--- src/rtl/clock_div_pkg.sv ---
// Shared definitions for the clock-enable sequencer: FSM state encoding and
// sizing of the per-channel lock counter.
package clock_div_pkg;

   typedef enum logic [1:0] {
      ST_HOLD,
      ST_LOAD,
      ST_SETTLE,
      ST_RUN
   } state_t;

   // The lock counter must be able to hold the saturated value itself.
   function automatic int lock_cnt_w(input int periods);
      return (periods < 1) ? 1 : $clog2(periods + 1);
   endfunction

endpackage

--- src/rtl/clock_div_channel.sv ---
// One divider channel: period counter, enable strobe, square wave and a
// saturating count of completed periods that drives the locked flag.
module clock_div_channel
   import clock_div_pkg::*;
#(
   parameter int DIV_W        = 5,
   parameter int LOCK_PERIODS = 4
) (
   input  logic             clk,
   input  logic             rst_n,
   input  logic [DIV_W-1:0] ratio,
   input  logic             load,
   input  logic             run_en,
   output logic             en,
   output logic             div,
   output logic             locked
);

   localparam int            LW       = lock_cnt_w(LOCK_PERIODS);
   localparam logic [LW-1:0] LOCK_MAX = LW'(LOCK_PERIODS);

   logic [DIV_W-1:0] cnt;
   logic [LW-1:0]    lock_cnt;
   logic             ratio_off;
   logic             at_wrap;

   assign ratio_off = (ratio == '0);
   assign at_wrap   = (cnt == ratio - DIV_W'(1));

   // NOTE: state registers use non-blocking assignments so every flop samples
   // the pre-edge values, independent of statement order.
   always_ff @(posedge clk or negedge rst_n) begin
      if (!rst_n) begin
         cnt      <= '0;
         lock_cnt <= '0;
      end else if (load) begin
         cnt      <= '0;
         lock_cnt <= '0;
      end else if (run_en && !ratio_off) begin
         cnt <= at_wrap ? '0 : cnt + DIV_W'(1);
         if (at_wrap && (lock_cnt != LOCK_MAX))
            lock_cnt <= lock_cnt + LW'(1);
      end
   end

   // Ratio 1 wraps every cycle, so it strobes constantly and its half-period is 0.
   assign en     = run_en && !ratio_off && at_wrap;
   assign div    = run_en && (cnt < (ratio >> 1));
   assign locked = run_en && (ratio_off || (lock_cnt == LOCK_MAX));

endmodule

--- src/rtl/clock_div_sequencer.sv ---
// Multi-channel clock-enable generator with startup reset sequencing, a
// ratio-load handshake and a global ready derived from per-channel lock.
module clock_div_sequencer
   import clock_div_pkg::*;
#(
   parameter int NUM_CH       = 2,
   parameter int DIV_W        = 5,
   parameter int RST_CYCLES   = 32768,
   parameter int LOCK_PERIODS = 4
) (
   input  logic                    MASTER_CLOCK_O,
   input  logic                    RESETN_I,
   input  logic [NUM_CH*DIV_W-1:0] DIV_RATIO_I,
   input  logic                    DIV_REQ_I,
   output logic                    DIV_ACK_O,
   output logic                    SUB_RESET_O,
   output logic [NUM_CH-1:0]       CLK_EN_O,
   output logic [NUM_CH-1:0]       CLK_DIV_O,
   output logic [NUM_CH-1:0]       CH_LOCKED_O,
   output logic                    CLOCK_READY_O
);

   localparam int             RCW      = $clog2(RST_CYCLES);
   localparam logic [RCW-1:0] RST_LAST = RCW'(RST_CYCLES - 1);

   state_t                  state;
   state_t                  state_nxt;
   logic [RCW-1:0]          rst_cnt;
   logic [NUM_CH*DIV_W-1:0] ratio_q;
   logic [NUM_CH-1:0]       locked;
   logic                    load_d;
   logic                    req_valid;
   logic                    load;
   logic                    run_en;

   always_ff @(posedge MASTER_CLOCK_O or negedge RESETN_I) begin
      if (!RESETN_I) state <= ST_HOLD;
      else           state <= state_nxt;
   end

   // A request still high in the cycle right after the ack is the old one.
   assign req_valid = DIV_REQ_I && !load_d;

   always_comb begin
      // NOTE: default first, so every path assigns state_nxt and no latch is inferred.
      state_nxt = state;
      unique case (state)
         ST_HOLD:   if (rst_cnt == RST_LAST) state_nxt = ST_LOAD;
         ST_LOAD:   state_nxt = ST_SETTLE;
         ST_SETTLE: begin
            if (req_valid)    state_nxt = ST_LOAD;
            else if (&locked) state_nxt = ST_RUN;
         end
         ST_RUN:    if (req_valid) state_nxt = ST_LOAD;
         default:   state_nxt = ST_HOLD;
      endcase
   end

   always_comb begin
      SUB_RESET_O   = (state == ST_HOLD);
      load          = (state == ST_LOAD);
      DIV_ACK_O     = load;
      run_en        = (state == ST_SETTLE) || (state == ST_RUN);
      CLOCK_READY_O = (state == ST_RUN) && (&locked);
   end

   // NOTE: the ratio bank is an ordinary register array, so it takes the async
   // reset like the rest of the state rather than being left uninitialised.
   always_ff @(posedge MASTER_CLOCK_O or negedge RESETN_I) begin
      if (!RESETN_I) begin
         rst_cnt <= '0;
         ratio_q <= '0;
         load_d  <= 1'b0;
      end else begin
         if (state == ST_HOLD) rst_cnt <= rst_cnt + RCW'(1);
         if (load)             ratio_q <= DIV_RATIO_I;
         load_d <= load;
      end
   end

   for (genvar k = 0; k < NUM_CH; k++) begin : g_ch
      clock_div_channel #(
         .DIV_W        (DIV_W),
         .LOCK_PERIODS (LOCK_PERIODS)
      ) u_ch (
         .clk    (MASTER_CLOCK_O),
         .rst_n  (RESETN_I),
         .ratio  (ratio_q[k*DIV_W +: DIV_W]),
         .load   (load),
         .run_en (run_en),
         .en     (CLK_EN_O[k]),
         .div    (CLK_DIV_O[k]),
         .locked (locked[k])
      );
   end

   assign CH_LOCKED_O = locked;

endmodule

--- config.mk ---
export PLATFORM = ihp-sg13g2
export DESIGN_NAME = clock_div_sequencer
export DESIGN_NICKNAME = d
export VERILOG_FILES = /design/src/rtl/clock_div_pkg.sv /design/src/rtl/clock_div_channel.sv /design/src/rtl/clock_div_sequencer.sv
export SDC_FILE = /design/constraint.sdc
export NUM_CORES = 1
export LEC_CHECK = 0
export BUFFER_PORTS_ARGS = -buffer_cell sg13g2_buf_4
export CORE_ASPECT_RATIO = 0.6
export CORE_MARGIN = 22
export CORE_UTILIZATION = 59
export DETAILED_ROUTE_END_ITERATION = 6
export HOLD_SLACK_MARGIN = 0.12
export PLACE_DENSITY = 0.81
export SLEW_MARGIN = 25
export SYNTH_ARGS = -nofsm -noshare
export SYNTH_HDL_FRONTEND = slang
export SYNTH_SLANG_ARGS = --single-unit
--- constraint.sdc ---
create_clock -name MASTER_CLOCK_O -period 1.76 [get_ports MASTER_CLOCK_O]
set_clock_uncertainty 0.1 [all_clocks]
set_input_delay 0.44 -clock MASTER_CLOCK_O [delete_from_list [all_inputs] [get_ports MASTER_CLOCK_O]]
set_output_delay 0.44 -clock MASTER_CLOCK_O [all_outputs]
set_load 0.01 [all_outputs]
--- ihp-sg13g2_excerpts/config.mk ---
# Excerpt of ihp-sg13g2/config.mk
# A value set with ?= is a default, which the design's own settings replace.
export DONT_USE_CELLS += \
sg13g2_lgcp_1 \
sg13g2_sighold \
sg13g2_slgcp_1 \
sg13g2_dfrbp_2
export MIN_ROUTING_LAYER    ?= Metal2
export MAX_ROUTING_LAYER    ?= Metal5
--- ihp-sg13g2_excerpts/tech.lef ---
# Excerpt of ihp-sg13g2/lef/sg13g2_tech.lef
LAYER Metal1
  TYPE ROUTING ;
  DIRECTION HORIZONTAL ;
  PITCH 0.42 ;
  WIDTH 0.16 ;
END Metal1
LAYER Metal2
  TYPE ROUTING ;
  DIRECTION VERTICAL ;
  PITCH 0.48 ;
  WIDTH 0.20 ;
END Metal2
LAYER Metal3
  TYPE ROUTING ;
  DIRECTION HORIZONTAL ;
  PITCH 0.42 ;
  WIDTH 0.20 ;
END Metal3
LAYER Metal4
  TYPE ROUTING ;
  DIRECTION VERTICAL ;
  PITCH 0.48 ;
  WIDTH 0.20 ;
END Metal4
LAYER Metal5
  TYPE ROUTING ;
  DIRECTION HORIZONTAL ;
  PITCH 0.42 ;
  WIDTH 0.20 ;
END Metal5
# Excerpt of ihp-sg13g2/lef/sg13g2_stdcell.lef
SITE CoreSite
  CLASS CORE ;
  SIZE 0.48 BY 3.78 ;
END CoreSite
--- ihp-sg13g2_excerpts/setRC.tcl ---
# Excerpt of ihp-sg13g2/setRC.tcl
# Resistance in kohm and capacitance in pF, per um of wire. Final timing uses extracted values instead.
set_layer_rc -layer Metal2 -resistance 2.53519E-03 -capacitance 1.69121E-04
set_layer_rc -layer Metal3 -resistance 1.54329E-03 -capacitance 1.82832E-04
set_layer_rc -layer Metal4 -resistance 6.31424E-04 -capacitance 1.66454E-04
set_layer_rc -layer Metal5 -resistance 6.84051E-04 -capacitance 8.57431E-05
set_wire_rc -signal -resistance 2.07259E-03 -capacitance 1.73072E-04
set_wire_rc -clock -resistance 2.48603E-03 -capacitance 1.44812E-04
--- ihp-sg13g2_excerpts/cells.lib ---
/* An excerpt, not the whole library; the values are those that the flow read. It holds, for a
   selection of cell families, the type with the most instances after synthesis. It also covers part
   of the worst setup path after layout. Some of that path's arcs have their delay table, with only
   the index points near the path's slews and loads. Of an arc's conditions, only those that set its
   delay on the path are kept. Further tables are examples, with their first few index points only.
   Everything else is left out. */
/* ihp-sg13g2/lib/sg13g2_stdcell_typ_1p20V_25C.lib */
library (sg13g2_stdcell_typ_1p20V_25C) {
  delay_model : table_lookup;
  capacitive_load_unit (1,pf);
  leakage_power_unit : "1pW";
  time_unit : "1ns";
  voltage_unit : "1V";
  nom_temperature : 25;
  nom_voltage : 1.2;
  operating_conditions (sg13g2_stdcell_typ_1p20V_25C) {
    process : 1;
    temperature : 25;
    voltage : 1.2;
  }
  power_lut_template (POWER_7x7ds1) {
    variable_1 : input_transition_time;
    variable_2 : total_output_net_capacitance;
  }
  lu_table_template (TIMING_DELAY_7x7ds1) {
    variable_1 : input_net_transition;
    variable_2 : total_output_net_capacitance;
  }
  power_lut_template (passive_POWER_7x1ds1) {
    variable_1 : input_transition_time;
  }
  cell (sg13g2_a221oi_1) {
    area : 14.5152;
    pin (Y) {
      direction : "output";
      function : "!((A1*A2)+(B1*B2)+C1)";
      timing () {
        related_pin : "A2";
        timing_sense : negative_unate;
        timing_type : combinational;
        when : "(A1 * B1 * !B2 * !C1)";
        cell_rise (TIMING_DELAY_7x7ds1) {
          index_1 ("0.0186, 0.0966");
          index_2 ("0.001, 0.0234");
          values ( \
            "0.118621, 0.318279", \
            "0.148888, 0.349803" \
          );
        }
      }
    }
    pin (A1) {
      direction : "input";
      capacitance : 0.00296655;
    }
    pin (A2) {
      direction : "input";
      capacitance : 0.00300247;
    }
    pin (B1) {
      direction : "input";
      capacitance : 0.00292453;
    }
    pin (B2) {
      direction : "input";
      capacitance : 0.00302059;
    }
    pin (C1) {
      direction : "input";
      capacitance : 0.0028559;
    }
  }
  cell (sg13g2_and4_1) {
    area : 14.5152;
    pin (X) {
      direction : "output";
      function : "(A*B*C*D)";
      timing () {
        related_pin : "A";
        timing_sense : positive_unate;
        timing_type : combinational;
        cell_rise (TIMING_DELAY_7x7ds1) {
          index_1 ("0.174, 0.3294");
          index_2 ("0.001, 0.0234");
          values ( \
            "0.168425, 0.252895", \
            "0.205512, 0.291996" \
          );
        }
      }
    }
    pin (A) {
      direction : "input";
      capacitance : 0.00236977;
    }
    pin (B) {
      direction : "input";
      capacitance : 0.00249579;
    }
    pin (C) {
      direction : "input";
      capacitance : 0.00249119;
    }
    pin (D) {
      direction : "input";
      capacitance : 0.00249915;
    }
  }
  cell (sg13g2_buf_8) {
    area : 23.5872;
    pin (X) {
      direction : "output";
      function : "A";
      timing () {
        related_pin : "A";
        timing_sense : positive_unate;
        timing_type : combinational;
        cell_rise (TIMING_DELAY_7x7ds1) {
          index_1 ("0.0186, 0.0966, 0.174");
          index_2 ("0.001, 0.1872, 0.312");
          values ( \
            "0.0558704, 0.128711, 0.172578", \
            "0.0936785, 0.167695, 0.211413", \
            "0.118276, 0.194256, 0.23788" \
          );
        }
      }
    }
    pin (A) {
      direction : "input";
      capacitance : 0.00856578;
    }
  }
  cell (sg13g2_dfrbpq_1) {
    area : 48.9888;
    cell_leakage_power : 510.516;
    pin (Q) {
      direction : "output";
      function : "IQ";
    }
    pin (CLK) {
      direction : "input";
      capacitance : 0.00276968;
      internal_power () {
        rise_power (passive_POWER_7x1ds1) {
          index_1 ("0.0186, 0.0966, 0.174");
          values ( \
            "0.0110468, 0.0106605, 0.0106869" \
          );
        }
      }
    }
    pin (D) {
      direction : "input";
      capacitance : 0.00141962;
    }
    pin (RESET_B) {
      direction : "input";
      capacitance : 0.00508666;
    }
    ff (IQ,IQN) {
      clear : "RESET_B'";
      clocked_on : "CLK";
      next_state : "D";
    }
  }
  cell (sg13g2_dfrbpq_2) {
    area : 50.8032;
    pin (Q) {
      direction : "output";
      function : "IQ";
      timing () {
        related_pin : "CLK";
        timing_sense : non_unate;
        timing_type : rising_edge;
        cell_fall (TIMING_DELAY_7x7ds1) {
          index_1 ("0.0186, 0.0966");
          index_2 ("0.001, 0.0468");
          values ( \
            "0.166796, 0.229169", \
            "0.204373, 0.266674" \
          );
        }
      }
    }
    pin (CLK) {
      direction : "input";
      capacitance : 0.00277906;
    }
    pin (D) {
      direction : "input";
      capacitance : 0.00142328;
    }
    pin (RESET_B) {
      direction : "input";
      capacitance : 0.00513072;
    }
    ff (IQ,IQN) {
      clear : "RESET_B'";
      clocked_on : "CLK";
      next_state : "D";
    }
  }
  cell (sg13g2_inv_1) {
    area : 5.4432;
    cell_leakage_power : 63.0032;
    pin (Y) {
      direction : "output";
      function : "!(A)";
    }
    pin (A) {
      direction : "input";
      capacitance : 0.00286745;
    }
  }
  cell (sg13g2_nand2_1) {
    area : 7.2576;
    cell_leakage_power : 81.2456;
    pin (Y) {
      direction : "output";
      function : "!(A*B)";
      internal_power () {
        related_pin : "B";
        rise_power (POWER_7x7ds1) {
          index_1 ("0.0186, 0.0966");
          index_2 ("0.001, 0.0234, 0.039");
          values ( \
            "0.00191815, 0.00206323, 0.00203896", \
            "0.00176814, 0.00192937, 0.00193448" \
          );
        }
      }
    }
    pin (A) {
      direction : "input";
      capacitance : 0.00288593;
    }
    pin (B) {
      direction : "input";
      capacitance : 0.00297812;
    }
  }
  cell (sg13g2_nor2_1) {
    area : 7.2576;
    cell_leakage_power : 82.9235;
    pin (Y) {
      direction : "output";
      function : "!(A+B)";
    }
    pin (A) {
      direction : "input";
      capacitance : 0.00304068;
    }
    pin (B) {
      direction : "input";
      capacitance : 0.00291906;
    }
  }
  cell (sg13g2_o21ai_1) {
    area : 9.072;
    cell_leakage_power : 126.64;
    pin (Y) {
      direction : "output";
      function : "!((A1+A2)*B1)";
    }
    pin (A1) {
      direction : "input";
      capacitance : 0.00337155;
    }
    pin (A2) {
      direction : "input";
      capacitance : 0.0033406;
    }
    pin (B1) {
      direction : "input";
      capacitance : 0.00320963;
    }
  }
  cell (sg13g2_or4_1) {
    area : 14.5152;
    pin (X) {
      direction : "output";
      function : "(A+B+C+D)";
      timing () {
        related_pin : "B";
        timing_sense : positive_unate;
        timing_type : combinational;
        cell_fall (TIMING_DELAY_7x7ds1) {
          index_1 ("0.0186, 0.0966, 0.174");
          index_2 ("0.001, 0.0234, 0.039");
          values ( \
            "0.181325, 0.268258, 0.309495", \
            "0.207851, 0.294941, 0.336359", \
            "0.227657, 0.315357, 0.35701" \
          );
        }
      }
    }
    pin (A) {
      direction : "input";
      capacitance : 0.00258785;
    }
    pin (B) {
      direction : "input";
      capacitance : 0.00249715;
    }
    pin (C) {
      direction : "input";
      capacitance : 0.00246439;
    }
    pin (D) {
      direction : "input";
      capacitance : 0.00238229;
    }
  }
}
* The excerpt's cells in the synthesized netlist
Cells by type:
- dfrbpq_1 | count 44, area 2155.5 um^2
- nand2_1 | count 32, area 232.2 um^2
- o21ai_1 | count 19, area 172.4 um^2
- inv_1 | count 19, area 103.4 um^2
- nor2_1 | count 18, area 130.6 um^2
- a221oi_1 | count 6, area 87.1 um^2
- buf_8 | count 4, area 94.3 um^2
- and4_1 | count 3, area 43.5 um^2
- or4_1 | count 2, area 29.0 um^2
- other types (23) | count 134, area 1451.5 um^2
- all cells | count 281, area 4499.7 um^2

* Worst setup path after layout, arc by arc
Extracted parasitics: loads include the wires, and delays are computed at the effective capacitance, not at the whole load.
Start of the path: path type register to output, clock arrival at the launching flip-flop 0.2300 ns
Arcs:
- dfrbpq_2 | timing arc CLK to Q, transitions rise to fall, wire delay to the input 0.0000 ns, slew at the input 0.0485 ns, fanout 5, load capacitance 0.0215 pF, cell delay 0.2089 ns, arrival at the output 0.4389 ns
- or4_1 | timing arc B to X, transitions fall to fall, wire delay to the input 0.0002 ns, slew at the input 0.0454 ns, fanout 4, load capacitance 0.0155 pF, cell delay 0.2465 ns, arrival at the output 0.6856 ns
- a221oi_1 | timing arc A2 to Y, transitions fall to rise, wire delay to the input 0.0002 ns, slew at the input 0.0826 ns, fanout 2, load capacitance 0.0098 pF, cell delay 0.2222 ns, arrival at the output 0.9079 ns
- and4_1 | timing arc A to X, transitions rise to rise, wire delay to the input 0.0001 ns, slew at the input 0.1847 ns, fanout 2, load capacitance 0.0150 pF, cell delay 0.2236 ns, arrival at the output 1.1316 ns
- buf_8 | timing arc A to X, transitions rise to rise, wire delay to the input 0.0002 ns, slew at the input 0.0855 ns, fanout 1, load capacitance 0.0122 pF, cell delay 0.0927 ns, arrival at the output 1.2245 ns
At the end point: data arrival time 1.2247 ns, data required time 1.2200 ns, slack -0.0047 ns

==> results.py <==
metrics = {
    "logic_synthesis": {
        "synth_area_leaders": "dfrbpq_1 48%, nand2_1 5.2%, xnor2_1 5.2%, o21ai_1 3.8%, nand3_1 3.6%",
        "synth-seq-cells": 44,
        "synth.avg_cell_area_um2": 16.0,
        "ys.flop_type": "dfrbpq_1",
        "yosysMostFrequentCell": "dfrbpq_1",
        "yosysTopAreaCell": "dfrbpq_1",
        "syn_nets": 294,
        "yosysWarnings": 1,
        "ys_seq_area_share_pct": 47.9,
        "syn_inst": 281,
        "yosysUniqueCellTypes": 32,
        "syn_area_mm2": 0.00450,
        "yosys-top-cells-count": "44 x dfrbpq_1, 32 x nand2_1, 19 x inv_1, 19 x o21ai_1",
        "yosys.area.top_type_share_pct": 47.9,
    },
    "die": {
        "pin_count": 22,
        "taps": 0,
        "initial_core_util_pct": 62.3,
        "die_area_mm2": 0.0175,
        "core-area_mm2": 0.00722,
        "die_h_um": 112,
        "fp.dieW_um": 157,
        "row_count": 17,
    },
    "sta": {
        "hold_slack_ps": 181,
        "period_needed_ps": 1760,
        "slew_violations": 0,
        "slew_headroom_pct": 90.7,
        "period_share_pct": 100,
        "hold_violations": 0,
        "setup_viol": 1,
        "setup_ws_ps": -4.68,
        "drv_fanout": 0,
        "fmax_ghz": 0.567,
        "tightest_slew_ps": 233,
        "rsz0062_at_grt": "true",
        "tns_ps": -4.68,
    },
    "grt": {
        "top_usage_layer": "Metal2",
        "grt_usage_pct": 6.18,
        "grt_pass1_wl_mm": 12.3,
        "globalRoutemetal2Util_pct": 13.9,
        "grt_max_degree": 9,
        "grt_use_metal3_pct": 11.0,
        "grt_pass1_vias": 2075,
        "antenna_found_initial": 0,
        "use_metal4_pct": 0.106,
        "grt_overflow_total": 0,
    },
    "clock_tree": {
        "cts_tree": "built",
        "numCtsBuffers": 9,
        "clock_path_buffers": 2,
        "hold_buffers": 0,
        "cts-htree-levels": 3,
        "cts.sinks": 44,
        "path_clk_slew_ps": 50,
        "clk_latency_ps": 230,
        "cts_root_buf": "buf_4",
    },
    "power": {
        "powerDensity_mw_per_mm2": 756,
        "p_total_mw": 3.89,
        "vdd_ir_drop_max_v": 0.00582,
        "p_leak_nw": 161,
    },
    "status": {
        "violations": "negative setup slack",
        "run_status": "finished, violations left",
    },
    "final_layout": {
        "area_growth_pct": 14.3,
        "antenna_cells": 0,
        "drive_gt1_share_pct": 18.1,
        "fin_nets": 348,
    },
    "placement": {
        "hpwl_mm": 5.55,
        "portBuffers": 21,
        "gp_congestion": 0.514,
    },
    "routing": {
        "drt-initial-drc-count": 93,
        "drtPass1Iterations": 4,
        "avgViaCountPerCell": 6.09,
        "vias": 2051,
        "wl_mm": 7.75,
        "wire_per_inst_um": 23.0,
        "post-route-drc-count": 0,
        "drtAntennaViolNets": 0,
    },
    "worst_setup_path": {
        "cp_max_fo": 5,
        "critPathSlowestCell": "or4_1",
        "slowest_delay_ps": 250,
        "endpoint_kind": "primary output",
        "cp.arrival_ps": 1220,
        "worstPathCellList": "or4_1, a221oi_1, and4_1, buf_8",
        "startpoint_type": "register",
        "cp.required_ps": 1220,
        "critical_path_class": "register to primary output",
    },
    "hold_path": {
        "holdCritPathClass": "register to register",
    },
    "run": {
        "drv_cap": 0,
    },
}
## critical path: cells and delay by family, from the launching register on
| family | cells | cell delay (ps) |
|---|---|---|
| buf+inv | 1 | 90 |
| compound gates | 1 | 220 |
| simple gates | 2 | 470 |
| flops | 1 | 210 |
## cells in the final DEF, fill, tap and decap left out, types with 3 or more instances in the layout
cell      count
nor2_1       15
xnor2_1      16
o21ai_1      19
and4_1        3
nor3_2        4
dfrbpq_2      8
xor2_1        7
dfrbpq_1     36
nand2b_1     11
mux2_1        4
or2_1         5
nor2b_1      10
nand4_1       9
nor2_2        3
nor4_1        6
a21o_1        3
inv_1        23
a21oi_1       9
a221oi_1      6
buf_4        30
nand2_1      32
nor3_1        5
nand3_1      18
and2_1        4
buf_1        30
buf_2         5
## flip-flops by register name (all words and copies together) (netlist names)
| signal | count |
|---|---|
| rst_cnt | 15 |
| g_ch.u_ch.cnt | 10 |
| ratio_q | 10 |
| g_ch.u_ch.lock_cnt | 6 |
| state | 2 |
| load_d | 1 |
## worst paths after layout
| check | startpoint | to | slack, ps | cells past startpoint |
|---|---|---|---|---|
| max | ratio_q[0] | CLK_EN_O[0] | -5 | 4 |
| min | rst_cnt[6] | rst_cnt[6] | 180 | 1 |
| max reg2reg | ratio_q[0] | g_ch[0].u_ch.lock_cnt[1] | 250 | 7 |
| min reg2reg | rst_cnt[6] | rst_cnt[6] | 180 | 1 |
| max in group asynchronous | RESETN_I | g_ch[1].u_ch.cnt[1] | 810 | 3 |
| min in group asynchronous | RESETN_I | g_ch[0].u_ch.cnt[0] | 320 | 1 |
## metal layers
layer / routed length (um) / vias up
Metal5: 0 / -
Metal3: 3750 / 53
Metal2: 3790 / 896
Metal4: 207 / 0
Metal1: - / 1102
## cell type report
cell class	count	area (um^2)
clock inverters	4	21.8
fillers	331	2070
clock buffers	9	131
multi-input cells	202	2100
repair buffers	58	615
flip-flops and latches	44	2170
inverters	20	111
## cell families after synthesis
group / synth area share, %
mux: 2.06
compound gates: 8.95
flops: 47.9
simple gates: 26.8
buf+inv: 6.90
xor+xnor: 7.42
## power by group
part           internal (mW)  switching (mW)  total (mW)
Sequential              1.82           0.238        2.06
Combinational          0.674           0.728        1.40
Clock                  0.195           0.228       0.423
Total                   2.69            1.19        3.89
## through the flow
stage	utilization [%]	area (um^2)	cells	worst slack, ps
final	71.3	5140	337	-4.68
after global routing	71.3	5140	337	-60.7
after CTS	68.7	4960	322	2.94
after detailed placement	66.2	4780	309	161
after global placement	66.2	4780	309	190
after floorplan	-	4500	281	248
## repair_timing
item / in CTS / in global routing
endpoints found under the hold margin: 0 / 0
setup buffers: 0 / 15
gates resized for setup: 6 / 19
setup endpoints to repair: 3 / 7
pin swaps: 1 / 11
Note: power is estimated with default switching activity, not from simulation.
